`src/rtl/riscv_multi_ctrl_pkg.sv`:
```
// riscv_multi_ctrl_pkg: states, opcodes, select and ALU encodings for the multi-cycle RISC-V control
package riscv_multi_ctrl_pkg;
  typedef enum logic [3:0] {
    S_FETCH, S_DECODE, S_MEMADR, S_MEMREAD, S_MEMWB, S_MEMWRITE,
    S_EXEC_R, S_EXEC_I, S_ALUWB, S_JAL, S_BRANCH
  } state_t;
  localparam logic [6:0] OP_LW  = 7'b0000011;
  localparam logic [6:0] OP_SW  = 7'b0100011;
  localparam logic [6:0] OP_R   = 7'b0110011;
  localparam logic [6:0] OP_I   = 7'b0010011;
  localparam logic [6:0] OP_JAL = 7'b1101111;
  localparam logic [6:0] OP_BR  = 7'b1100011;
  localparam logic [2:0] ALU_ADD = 3'b000;
  localparam logic [2:0] ALU_SUB = 3'b001;
  localparam logic [2:0] ALU_AND = 3'b010;
  localparam logic [2:0] ALU_OR  = 3'b011;
  localparam logic [2:0] ALU_SLT = 3'b101;
  localparam logic [1:0] RES_ALUOUT = 2'b00;
  localparam logic [1:0] RES_MEM    = 2'b01;
  localparam logic [1:0] RES_ALU    = 2'b10;
  localparam logic [1:0] A_PC    = 2'b00;
  localparam logic [1:0] A_OLDPC = 2'b01;
  localparam logic [1:0] A_RS1   = 2'b10;
  localparam logic [1:0] B_RS2  = 2'b00;
  localparam logic [1:0] B_IMM  = 2'b01;
  localparam logic [1:0] B_FOUR = 2'b10;
  localparam logic [1:0] IMM_I = 2'b00;
  localparam logic [1:0] IMM_S = 2'b01;
  localparam logic [1:0] IMM_B = 2'b10;
  localparam logic [1:0] IMM_J = 2'b11;
  localparam logic ADR_PC     = 1'b0;
  localparam logic ADR_ALUOUT = 1'b1;
  function automatic logic [1:0] imm_sel(input logic [6:0] op);
    return op == OP_SW ? IMM_S : op == OP_BR ? IMM_B : op == OP_JAL ? IMM_J : IMM_I;
  endfunction
endpackage

```
`src/rtl/riscv_alu_dec.sv`:
```
// riscv_alu_dec: ALU decoder; ports op/funct3/funct7b5 in, alu_ctrl and illegal_alu (bad funct3 on R/I) out
module riscv_alu_dec
  import riscv_multi_ctrl_pkg::*;
(
  input  logic [6:0] op,
  input  logic [2:0] funct3,
  input  logic       funct7b5,
  output logic [2:0] alu_ctrl,
  output logic       illegal_alu
);
  always_comb begin
    alu_ctrl = ALU_ADD;
    illegal_alu = 1'b0;
    case (funct3)
      3'b000: alu_ctrl = (op == OP_R && funct7b5) ? ALU_SUB : ALU_ADD;
      3'b010: alu_ctrl = ALU_SLT;
      3'b110: alu_ctrl = ALU_OR;
      3'b111: alu_ctrl = ALU_AND;
      default: illegal_alu = op == OP_R || op == OP_I;
    endcase
  end
endmodule

```
`src/rtl/riscv_multi_ctrl.sv`:
```
// riscv_multi_ctrl: multi-cycle control FSM; instruction fields and ALU flags in, datapath enables/selects, instr_done and illegal out
module riscv_multi_ctrl
  import riscv_multi_ctrl_pkg::*;
#(
  parameter state_t RESET_STATE = S_FETCH
) (
  input  logic       clk,
  input  logic       rst,
  input  logic [6:0] op,
  input  logic [2:0] funct3,
  input  logic       funct7b5,
  input  logic       alu_zero,
  input  logic       alu_lt,
  output logic       pc_we,
  output logic       adr_src,
  output logic       mem_we,
  output logic       ir_we,
  output logic       reg_we,
  output logic [1:0] res_src,
  output logic [1:0] alu_src_a,
  output logic [1:0] alu_src_b,
  output logic [2:0] alu_ctrl,
  output logic [1:0] imm_src,
  output logic       instr_done,
  output logic       illegal
);
  state_t state, next, s;
  logic [2:0] dec_ctrl;
  logic dec_ill, bad, taken;
  riscv_alu_dec u_dec (.op(op), .funct3(funct3), .funct7b5(funct7b5), .alu_ctrl(dec_ctrl), .illegal_alu(dec_ill));
  // valid branch funct3 values 000/001/100/101 are exactly those with bit 1 clear
  assign bad = !(op inside {OP_LW, OP_SW, OP_JAL}) && !(op inside {OP_R, OP_I} && !dec_ill) && !(op == OP_BR && !funct3[1]);
  // funct3[2] picks lt vs zero, funct3[0] inverts the sense
  assign taken = funct3[2] ? alu_lt ^ funct3[0] : alu_zero ^ funct3[0];
  // during reset the outputs show FETCH values; its write enables are masked below
  assign s = rst ? S_FETCH : state;
  assign imm_src = imm_sel(op);
  always_ff @(posedge clk)
    state <= rst ? RESET_STATE : next;
  always_comb begin
    next = S_FETCH;
    case (state)
      S_FETCH:   next = S_DECODE;
      S_DECODE:  next = bad ? S_FETCH : op inside {OP_LW, OP_SW} ? S_MEMADR : op == OP_R ? S_EXEC_R :
                        op == OP_I ? S_EXEC_I : op == OP_JAL ? S_JAL : S_BRANCH;
      S_MEMADR:  next = op == OP_SW ? S_MEMWRITE : S_MEMREAD;
      S_MEMREAD: next = S_MEMWB;
      S_EXEC_R, S_EXEC_I, S_JAL: next = S_ALUWB;
      default:   next = S_FETCH;
    endcase
  end
  always_comb begin
    pc_we = 1'b0;
    adr_src = ADR_PC;
    mem_we = 1'b0;
    ir_we = 1'b0;
    reg_we = 1'b0;
    res_src = RES_ALUOUT;
    alu_src_a = A_PC;
    alu_src_b = B_RS2;
    alu_ctrl = ALU_ADD;
    instr_done = 1'b0;
    illegal = 1'b0;
    case (s)
      S_FETCH: begin
        ir_we = !rst;
        pc_we = !rst;
        res_src = RES_ALU;
        alu_src_b = B_FOUR;
      end
      S_DECODE: begin
        alu_src_a = A_OLDPC;
        alu_src_b = B_IMM;
        illegal = bad;
      end
      S_MEMADR: begin
        alu_src_a = A_RS1;
        alu_src_b = B_IMM;
      end
      S_MEMREAD: adr_src = ADR_ALUOUT;
      S_MEMWB: begin
        adr_src = ADR_ALUOUT;
        res_src = RES_MEM;
        reg_we = 1'b1;
        instr_done = 1'b1;
      end
      S_MEMWRITE: begin
        adr_src = ADR_ALUOUT;
        mem_we = 1'b1;
        instr_done = 1'b1;
      end
      S_EXEC_R, S_EXEC_I: begin
        alu_src_a = A_RS1;
        alu_src_b = s == S_EXEC_I ? B_IMM : B_RS2;
        alu_ctrl = dec_ctrl;
      end
      S_ALUWB: begin
        reg_we = 1'b1;
        instr_done = 1'b1;
      end
      S_JAL: begin
        alu_src_a = A_OLDPC;
        alu_src_b = B_FOUR;
        pc_we = 1'b1;
      end
      S_BRANCH: begin
        alu_src_a = A_RS1;
        alu_ctrl = ALU_SUB;
        pc_we = taken;
        instr_done = 1'b1;
      end
      default: ;
    endcase
  end
endmodule

```
`config.mk`:
```
export PLATFORM = ihp-sg13g2
export DESIGN_NAME = riscv_multi_ctrl
export DESIGN_NICKNAME = d
export VERILOG_FILES = /design/src/rtl/riscv_multi_ctrl_pkg.sv /design/src/rtl/riscv_alu_dec.sv /design/src/rtl/riscv_multi_ctrl.sv
export SDC_FILE = /design/constraint.sdc
export NUM_CORES = 1
export LEC_CHECK = 0
export ABC_AREA = 1
export BUFFER_PORTS_ARGS = -buffer_cell sg13g2_buf_2
export CAP_MARGIN = 20
export CORE_AREA = 20 20 83 86
export DETAILED_ROUTE_END_ITERATION = 7
export DIE_AREA = 0 0 103 106
export GPL_TIMING_DRIVEN = 0
export SLEW_MARGIN = 10
export SYNTH_ARGS = -nofsm -noshare
export SYNTH_HDL_FRONTEND = slang
export SYNTH_HIERARCHICAL = 1
export SYNTH_SLANG_ARGS = --single-unit
```
`constraint.sdc`:
```
create_clock -name clk -period 0.8 [get_ports clk]
set_input_delay 0.04 -clock clk [delete_from_list [all_inputs] [get_ports clk]]
set_output_delay 0.04 -clock clk [all_outputs]
set_load 0.05 [all_outputs]
```
==> results of run 1 <==
-- worst max-delay path by stage --
stage | startpoint | end | slack (ps) | cells after the start
after global placement | state[0] | illegal | -320 | 7
after floorplan | state[3] | pc_we | -190 | 7
final | state[3] | reg_we | -190 | 7
after CTS | state[3] | reg_we | -190 | 7
after detailed placement | state[0] | illegal | -310 | 7
after global routing | state[0] | alu_src_b[0] | -280 | 7
-- through the flow --
stage                     power [mW]  area (sq um)  util [%]  std cells
final                          0.804          1990      52.8        175
after global routing           0.853          1990      52.8        175
after CTS                      0.774          1920      50.9        173
after detailed placement       0.536          1470      38.8        147
after global placement         0.533          1470      38.8        147
after floorplan                0.450          1180         -        115
-- layout by cell type, fill, tap and decap left out, types with 5 or more instances in the layout --
cell,netlist,routed
buf_2,0,24
buf_1,0,17
buf_8,0,15
nor2_2,4,14
nand2_2,4,14
nand3_1,13,13
inv_1,17,11
nand2_1,21,11
o21ai_1,7,7
inv_2,1,6
nor2b_2,2,5
nor2_1,15,5
-- power by group through the flow --
stage	sequential, mW	combinational, mW	clock [mW]
floorplan	0.291	0.159	0
global placement	0.293	0.241	0
detailed placement	0.292	0.243	0
CTS	0.293	0.338	0.143
global route	0.294	0.399	0.160
finish	0.293	0.370	0.140
-- cell type report --
cell class	instances	share of cell area (%)
clock buffer	4	1.73
inverter	18	5.73
multi-input combinational	89	44.9
sequential	4	10.2
tie	4	1.46
timing repair buffer	56	36.0
-- kinds of logic (layout without fill, tap and decap cells) --
family / Yosys count / count (layout) / synth area share, %
flops: 4 / 4 / 18.0
buf+inv: 18 / 78 / 9.18
compound gates: 11 / 11 / 9.18
simple gates: 77 / 77 / 61.6
xor+xnor: 1 / 1 / 1.34
other cells: 1 / 4 / 0.668
-- critical path: cells and delay by family, from the launching register on --
family / cells / cell delay (ps)
simple gates: 3 / 250
buf+inv: 4 / 330
flops: 1 / 220
-- what timing repair did --
item,4_1_cts,5_1_grt
hold buffers,0,0
setup endpoints to repair,20,21
resized for setup,47,10
pin swaps,15,14
setup buffers,23,5
-- routing by layer --
| metal | track usage [%] | share of wire (%) |
|---|---|---|
| Metal2 | 12.7 | 54 |
| Metal3 | 6.09 | 40 |
| Metal4 | 0.414 | 6.4 |
| Metal5 | 0 | 0 |
==> impl_metrics.toml, run 1 <==
[status]
outcome = "complete, but fails checks"
violations = "negative setup slack"

[yosys]
syn_area_sq_um = 1090
ys_top_cells_by_area = "dfrbpq_1, nand2_1, nand3_1"
ys_types = 20
synth_top_cell_area_share_pct = 18.0
ys_seq_area_share_pct = 18.0
ys_ff_latch = 4
synth_top_area_cell = "dfrbpq_1"
ys.flop_type = "dfrbpq_1"
synth_warnings = 4
netlist_instances = 112
yosys-top-cells-count = "nand2_1, inv_1, nor2_1"
yosysMostFrequentCell = "nand2_1"
avgSynthCellArea_sq_um = 9.70

[critical_path]
worst_r2r_startpoint = "state[3]"
cp.required_ps = 760
reg2reg_depth = 9
cp-end-kind = "primary output"
r2r_end = "state[0]"
cp_cell_sequence = "inv_2 > nor3_2 > buf_1 > nor2_2 > nor3_2 > buf_2 > buf_8"
critical_path.max_stage_delay_ps = 220
cp_data_arrival_time_ps = 950
cp_common_cell = "nor3_2"
path_class = "flop to primary output"
critical_path.slowest_cell = "dfrbpq_2"
reg2reg_slack_ps = -160
cp_max_fo = 5
cp-start-kind = "flop"

[clocking]
tritoncts = "done"
htreeDepth = 1
numCtsBuffers = 3
clkSlewWorstSetupHoldPaths_ps = 30
clock_latency_ps = 140
numClockSinks = 4
cts_buffer_depth = 2
cts_root_buf = "buf_2"

[hold_path]
hold_path_end = "state[0]"
hold_class = "input port to flop"
min_from = "op[5]"
hold_depth = 4

[die]
core_sq_um = 3770
die_area_sq_um = 10900
die_h_microns = 106
rows = 16
n_tap_cell = 0
dieWidth_microns = 103
ioPinCount = 33
start_util_pct = 28.8

[power]
p_per_area_nw_per_um2 = 403
power_frac_seq_pct = 36.5
power.internal_mw = 0.542
vdd_ir_drop_max_uv = 2990
pwr-share-clk_pct = 17.5
combPwrFrac_pct = 46.1
p_sw_mw = 0.261
switching_share_pct = 32.5
leakage_nw = 128

[placed_design]
hpwl_microns = 2580
place_ws_ps = -310
io_buffers = 32
globalplace.congestion = 0.553

[global_route]
overflow = 0
grt_start_max_net_pins = 8
antenna_found_initial = 0
track_usage_pct = 4.53
grt_pass1_vias = 885
grt_first_pass_wirelength_microns = 5310

[final_layout]
final_nets = 191
area_growth_syn_to_layout_pct = 83.5
seq_area_sq_um = 203
largest_reg_flops = 4
top_register = "state"
antenna-diode-count = 0
fill_cells = 235
multi_input_area_sq_um = 894
drive_gt1_share_pct = 52.6
reg_top3 = "state x4"

[sta]
rsz0062_at_grt = "yes"
hold_viol = 0
setup_viol = 20
finalCritPeriodShare_pct = 124
drv_fanout = 0
whs_ps = 201
setup_tns_ps = -2730
min_period_ps = 994
worstMarginPinSlew_ps = 235
finClkSkew_ps = 5.68
slew_headroom_pct = 90.6
maxSlewViolCount = 0
setup_ws_ps = -194
fmax_mhz = 1010

[flow_run]
maxCapViolations = 0

[routing]
first_pass_iters = 4
vias = 913
drc = 0
ant_nets = 0
wl_per_cell_microns = 20.1
drt_iter0_drc = 99
wl_metal2_microns = 1890
metal3WireLength_microns = 1400
wl_metal4_microns = 224
vias_per_cell = 5.22
routed_wl_microns = 3520
No activity file was read; power rests on OpenSTA's default activity.
==> run 2: changes to the inputs <==
BUFFER_PORTS_ARGS = unset   (was -buffer_cell sg13g2_buf_2)
DONT_BUFFER_PORTS = 1   (was unset)
PLACE_DENSITY = 0.54   (was unset)
==> impl_metrics.toml, run 2 (synthesized netlist as in run 1, its figures left out) <==
[placed_design]
hpwl_microns = 2440
globalplace.congestion = 0.559
place_inst = 115
io_buffers = 0

[clocking]
numCtsBuffers = 3
tritoncts = "done"
numClockSinks = 4
cts_root_buf = "buf_2"
clock_latency_ps = 140
clkSlewWorstSetupHoldPaths_ps = 40
cts_buffer_depth = 2
htreeDepth = 1

[sta]
worstMarginPinSlew_ps = 550
finalCritPeriodShare_pct = 152
min_period_ps = 1220
slew_headroom_pct = 78.1
finClkSkew_ps = 6.67
hold_viol = 0
setup_viol = 19
rsz0062_at_grt = "yes"
fmax_mhz = 820
setup_ws_ps = -419
drv_fanout = 0
whs_ps = 109
maxSlewViolCount = 0

[status]
violations = "negative setup slack"
outcome = "complete, but fails checks"

[critical_path]
cp_cell_sequence = "buf_1 > nor3_2 > nor2_2 > nor3_2 > nor2_2 > nand2_2"
cp-end-kind = "primary output"
cp.buffers_inverters = 1
cp_data_arrival_time_ps = 1180
critPathTopFamily = "simple AND/OR/NAND/NOR gates"
critical_path.slowest_cell = "nor3_2"
cp-start-kind = "flop"
cp_max_fo = 4
path_class = "flop to primary output"
cp.required_ps = 760
critical_path.max_stage_delay_ps = 350

[global_route]
grt_use_metal4_pct = 0
use_metal3_pct = 6.25
grt_pass1_vias = 778
antenna_found_initial = 0
busiest_layer = "Metal2"
grt_util_metal2_pct = 11.2
grt_start_max_net_pins = 8
track_usage_pct = 4.18
grt_first_pass_wirelength_microns = 5030
overflow = 0

[hold_path]
hold_class = "input port to flop"

[routing]
drt_iter0_drc = 49
metal3WireLength_microns = 1400
wl_per_cell_microns = 22.3
wl_metal2_microns = 1790
vias = 777
routed_wl_microns = 3250
vias_per_cell = 5.32
wl_metal4_microns = 60
ant_nets = 0
drc = 0
first_pass_iters = 4

[die]
ioPinCount = 33
n_tap_cell = 0
die_h_microns = 106
dieWidth_microns = 103
die_area_sq_um = 10900
core_sq_um = 3770
start_util_pct = 28.8
rows = 16

[power]
combPwrFrac_pct = 34.7
vdd_ir_drop_max_uv = 5610
switching_share_pct = 33.7
power_frac_seq_pct = 43.8
p_per_area_nw_per_um2 = 439
pwr-share-clk_pct = 21.5
p_sw_mw = 0.224
power.internal_mw = 0.442
leakage_nw = 142

[final_layout]
reg_top3 = "state x4"
final_nets = 162
drive_gt1_share_pct = 39.7
area_growth_syn_to_layout_pct = 39.6
mostFrequentLayoutCells = "buf_1, nor2_2, nand2_2, inv_1, nand3_1"
largest_reg_flops = 4
layout_commonest_cell = "buf_1"
fin_cells = 146
top_register = "state"
antenna-diode-count = 0

[flow_run]
maxCapViolations = 0
## run 2: worst paths after layout
kind	start	endpoint	slack, ps	depth (start not counted)
setup reg to reg	state[0]	state[3]	-190	7
setup / recovery	state[2]	instr_done	-420	6
hold / removal	op[4]	state[2]	110	3
hold reg to reg	state[1]	state[1]	430	3
## run 2: tightest hold or removal path, cell delays in order
cell and delay [ps]:
nand3b_1 50, nand2b_1 80, a21oi_1 50
## run 2: metal layers
metal	part of all wire [%]	vias to the layer above
Metal4	1.8	0
Metal5	0	-
Metal1	-	419
Metal2	55	348
Metal3	43	10
## run 2: repair_timing
item | 4_1_cts | 5_1_grt
setup endpoints to repair | 20 | 21
hold buffers | 0 | 0
pin swaps | 20 | 14
setup buffers | 23 | 9
resized for setup | 19 | 6
## run 2: layout make-up
type | count | area (sq um)
fillers | 277 | 2260
clock buffers | 4 | 34.5
repair buffers | 27 | 243
flip-flops and latches | 4 | 203
multi-input cells | 89 | 896
tie cells | 4 | 29.0
inverters | 18 | 111
## run 2: stage by stage
step / setup TNS (ps) / total power [mW] / cell area [sq um] / util (%) / setup WS (ps)
finish: -3930 / 0.667 / 1520 / 40.2 / -419
global route: -5140 / 0.700 / 1520 / 40.2 / -495
CTS: -4040 / 0.655 / 1440 / 38.2 / -398
detailed placement: -3140 / 0.477 / 1180 / 31.2 / -379
global placement: -2920 / 0.474 / 1180 / 31.2 / -356
floorplan: -1260 / 0.450 / 1180 / - / -191
## run 2: power groups by stage
stage | registers [mW] | clock network, mW | logic [mW]
2_1_floorplan | 0.291 | 0 | 0.159
3_3_place_gp | 0.292 | 0 | 0.181
3_5_place_dp | 0.293 | 0 | 0.184
4_1_cts | 0.293 | 0.146 | 0.216
5_1_grt | 0.292 | 0.157 | 0.251
6_report | 0.292 | 0.143 | 0.232
==> run 3: changes to the inputs <==
PLACE_DENSITY = 0.47   (was 0.54)
==> impl_metrics.toml, run 3 (synthesized netlist as in run 1, its figures left out) <==
[status]
outcome = "complete, but fails checks"
violations = "negative setup slack"

[routing]
first_pass_iters = 4
vias = 807
wl_per_cell_microns = 22.2
drt_iter0_drc = 72
wl_metal2_microns = 1950
vias_per_cell = 5.49
wl_metal4_microns = 49
ant_nets = 0
routed_wl_microns = 3260
drc = 0
metal3WireLength_microns = 1250

[clocking]
cts_root_buf = "buf_2"
tritoncts = "done"
clkSlewWorstSetupHoldPaths_ps = 40
htreeDepth = 1
clock_latency_ps = 150
cts_buffer_depth = 2
numClockSinks = 4
numCtsBuffers = 3
cts_hold_buf = 0

[power]
power.internal_mw = 0.443
vdd_ir_drop_max_uv = 2090
p_sw_mw = 0.232
power.total_mw = 0.675
pwr-share-clk_pct = 22.1
switching_share_pct = 34.3
leakage_nw = 142
power_frac_seq_pct = 43.1
combPwrFrac_pct = 34.8
p_per_area_nw_per_um2 = 443

[sta]
rsz0062_at_grt = "yes"
setup_viol = 19
drv_fanout = 0
finClkSkew_ps = 10.3
worstMarginPinSlew_ps = 561
slew_headroom_pct = 77.6
hold_viol = 0
min_period_ps = 1260
finalCritPeriodShare_pct = 158
fmax_mhz = 793
setup_ws_ps = -461
maxSlewViolCount = 0

[critical_path]
crit_path_start = "state[2]"
critical_path.max_stage_delay_ps = 340
cp_max_fo = 4
cp_cell_sequence = "inv_2 > nor3_2 > buf_2 > nor2_2 > nor3_2 > nor2_2 > nand2_2"
cp.required_ps = 760
path_class = "flop to primary output"
worst_r2r_startpoint = "state[1]"
cp-start-kind = "flop"
critical_path.slowest_cell = "nor3_2"
cp_data_arrival_time_ps = 1220
critPathTopFamily = "simple AND/OR/NAND/NOR gates"
cp-end-kind = "primary output"
cp.buffers_inverters = 2

[final_layout]
fill_cells = 273
design_area_sq_um = 1530
top_register = "state"
fin_cells = 147
antenna-diode-count = 0
finish.utilization_pct = 40.4
reg_top3 = "state x4"
final_nets = 163
mostFrequentLayoutCells = "buf_1, nor2_2, nand2_2, inv_1, nand3_1"
area_growth_syn_to_layout_pct = 40.4
drive_gt1_share_pct = 41.5
largest_reg_flops = 4
layout_commonest_cell = "buf_1"

[hold_path]
hold_class = "input port to flop"
min_from = "op[5]"

[die]
rows = 16
n_tap_cell = 0
dieWidth_microns = 103
die_h_microns = 106
die_area_sq_um = 10900
ioPinCount = 33
core_sq_um = 3770
start_util_pct = 28.8

[flow_run]
maxCapViolations = 0

[global_route]
track_usage_pct = 4.33
overflow = 0
grt_first_pass_wirelength_microns = 5180
antenna_found_initial = 0
grt_start_max_net_pins = 8
grt_pass1_vias = 783

[placed_design]
place_inst = 115
globalplace.congestion = 0.539
place_area_sq_um = 1180
hpwl_microns = 2380
io_buffers = 0
==> run 3: cell count changes in the layout (fill, tap and decap cells not counted), sizes merged <==
cell,delta
buf,+1
==> run 3: area by class of cell <==
| type | instances | area, sq um | share of cell area, % |
|---|---|---|---|
| Timing Repair Buffer | 28 | 238 | 15.6 |
| Clock buffer | 4 | 34.5 | 2.26 |
| Sequential cell | 4 | 203 | 13.3 |
| Inverter | 18 | 114 | 7.49 |
| Multi-Input combinational cell | 89 | 907 | 59.5 |
| Tie cell | 4 | 29.0 | 1.90 |
==> run 3: what timing repair did <==
action                                  in CTS  in global routing
resized for setup                           22                  5
hold endpoints to repair                     0                  0
pin swaps                                   21                 14
endpoints found under the setup margin      20                 21
setup buffers                               18                 12
==> run 3: power by group through the flow <==
stage,registers [mW],clock network (mW),logic [mW]
2_1_floorplan,0.291,0,0.159
3_3_place_gp,0.293,0,0.181
3_5_place_dp,0.293,0,0.182
4_1_cts,0.294,0.152,0.206
5_1_grt,0.291,0.168,0.253
6_report,0.291,0.149,0.235
==> run 3: layer usage <==
layer	part of all wire [%]	up-vias	global-route usage [%]
Metal1	-	420	-
Metal2	60	375	13.1
Metal3	38	12	5.46
Metal4	1.5	0	0
Metal5	0	-	0
==> run 3: final timing paths <==
check | endpoint | slack (ps) | cells after the start
setup reg to reg | state[3] | -170 | 8
setup / recovery | instr_done | -460 | 7
hold reg to reg | state[0] | 380 | 3
hold / removal | state[0] | 80 | 3
==> run 3: worst reg2reg max path, stage by stage, from the launching register on <==
cell,delay (ps)
dfrbpq_2,210
buf_4,100
nor2_2,70
nand2_2,70
nor2_2,70
buf_1,70
buf_2,80
nand3_1,100
a21oi_2,70
==> run 3: stage by stage <==
stage	TNS, ps	setup WS [ps]	hold WS (ps)
6_report	-4360	-461	80.1
5_1_grt	-5600	-526	95.0
4_1_cts	-4090	-417	80.8
3_5_place_dp	-3210	-373	160
3_3_place_gp	-3050	-363	160
2_1_floorplan	-1260	-191	149
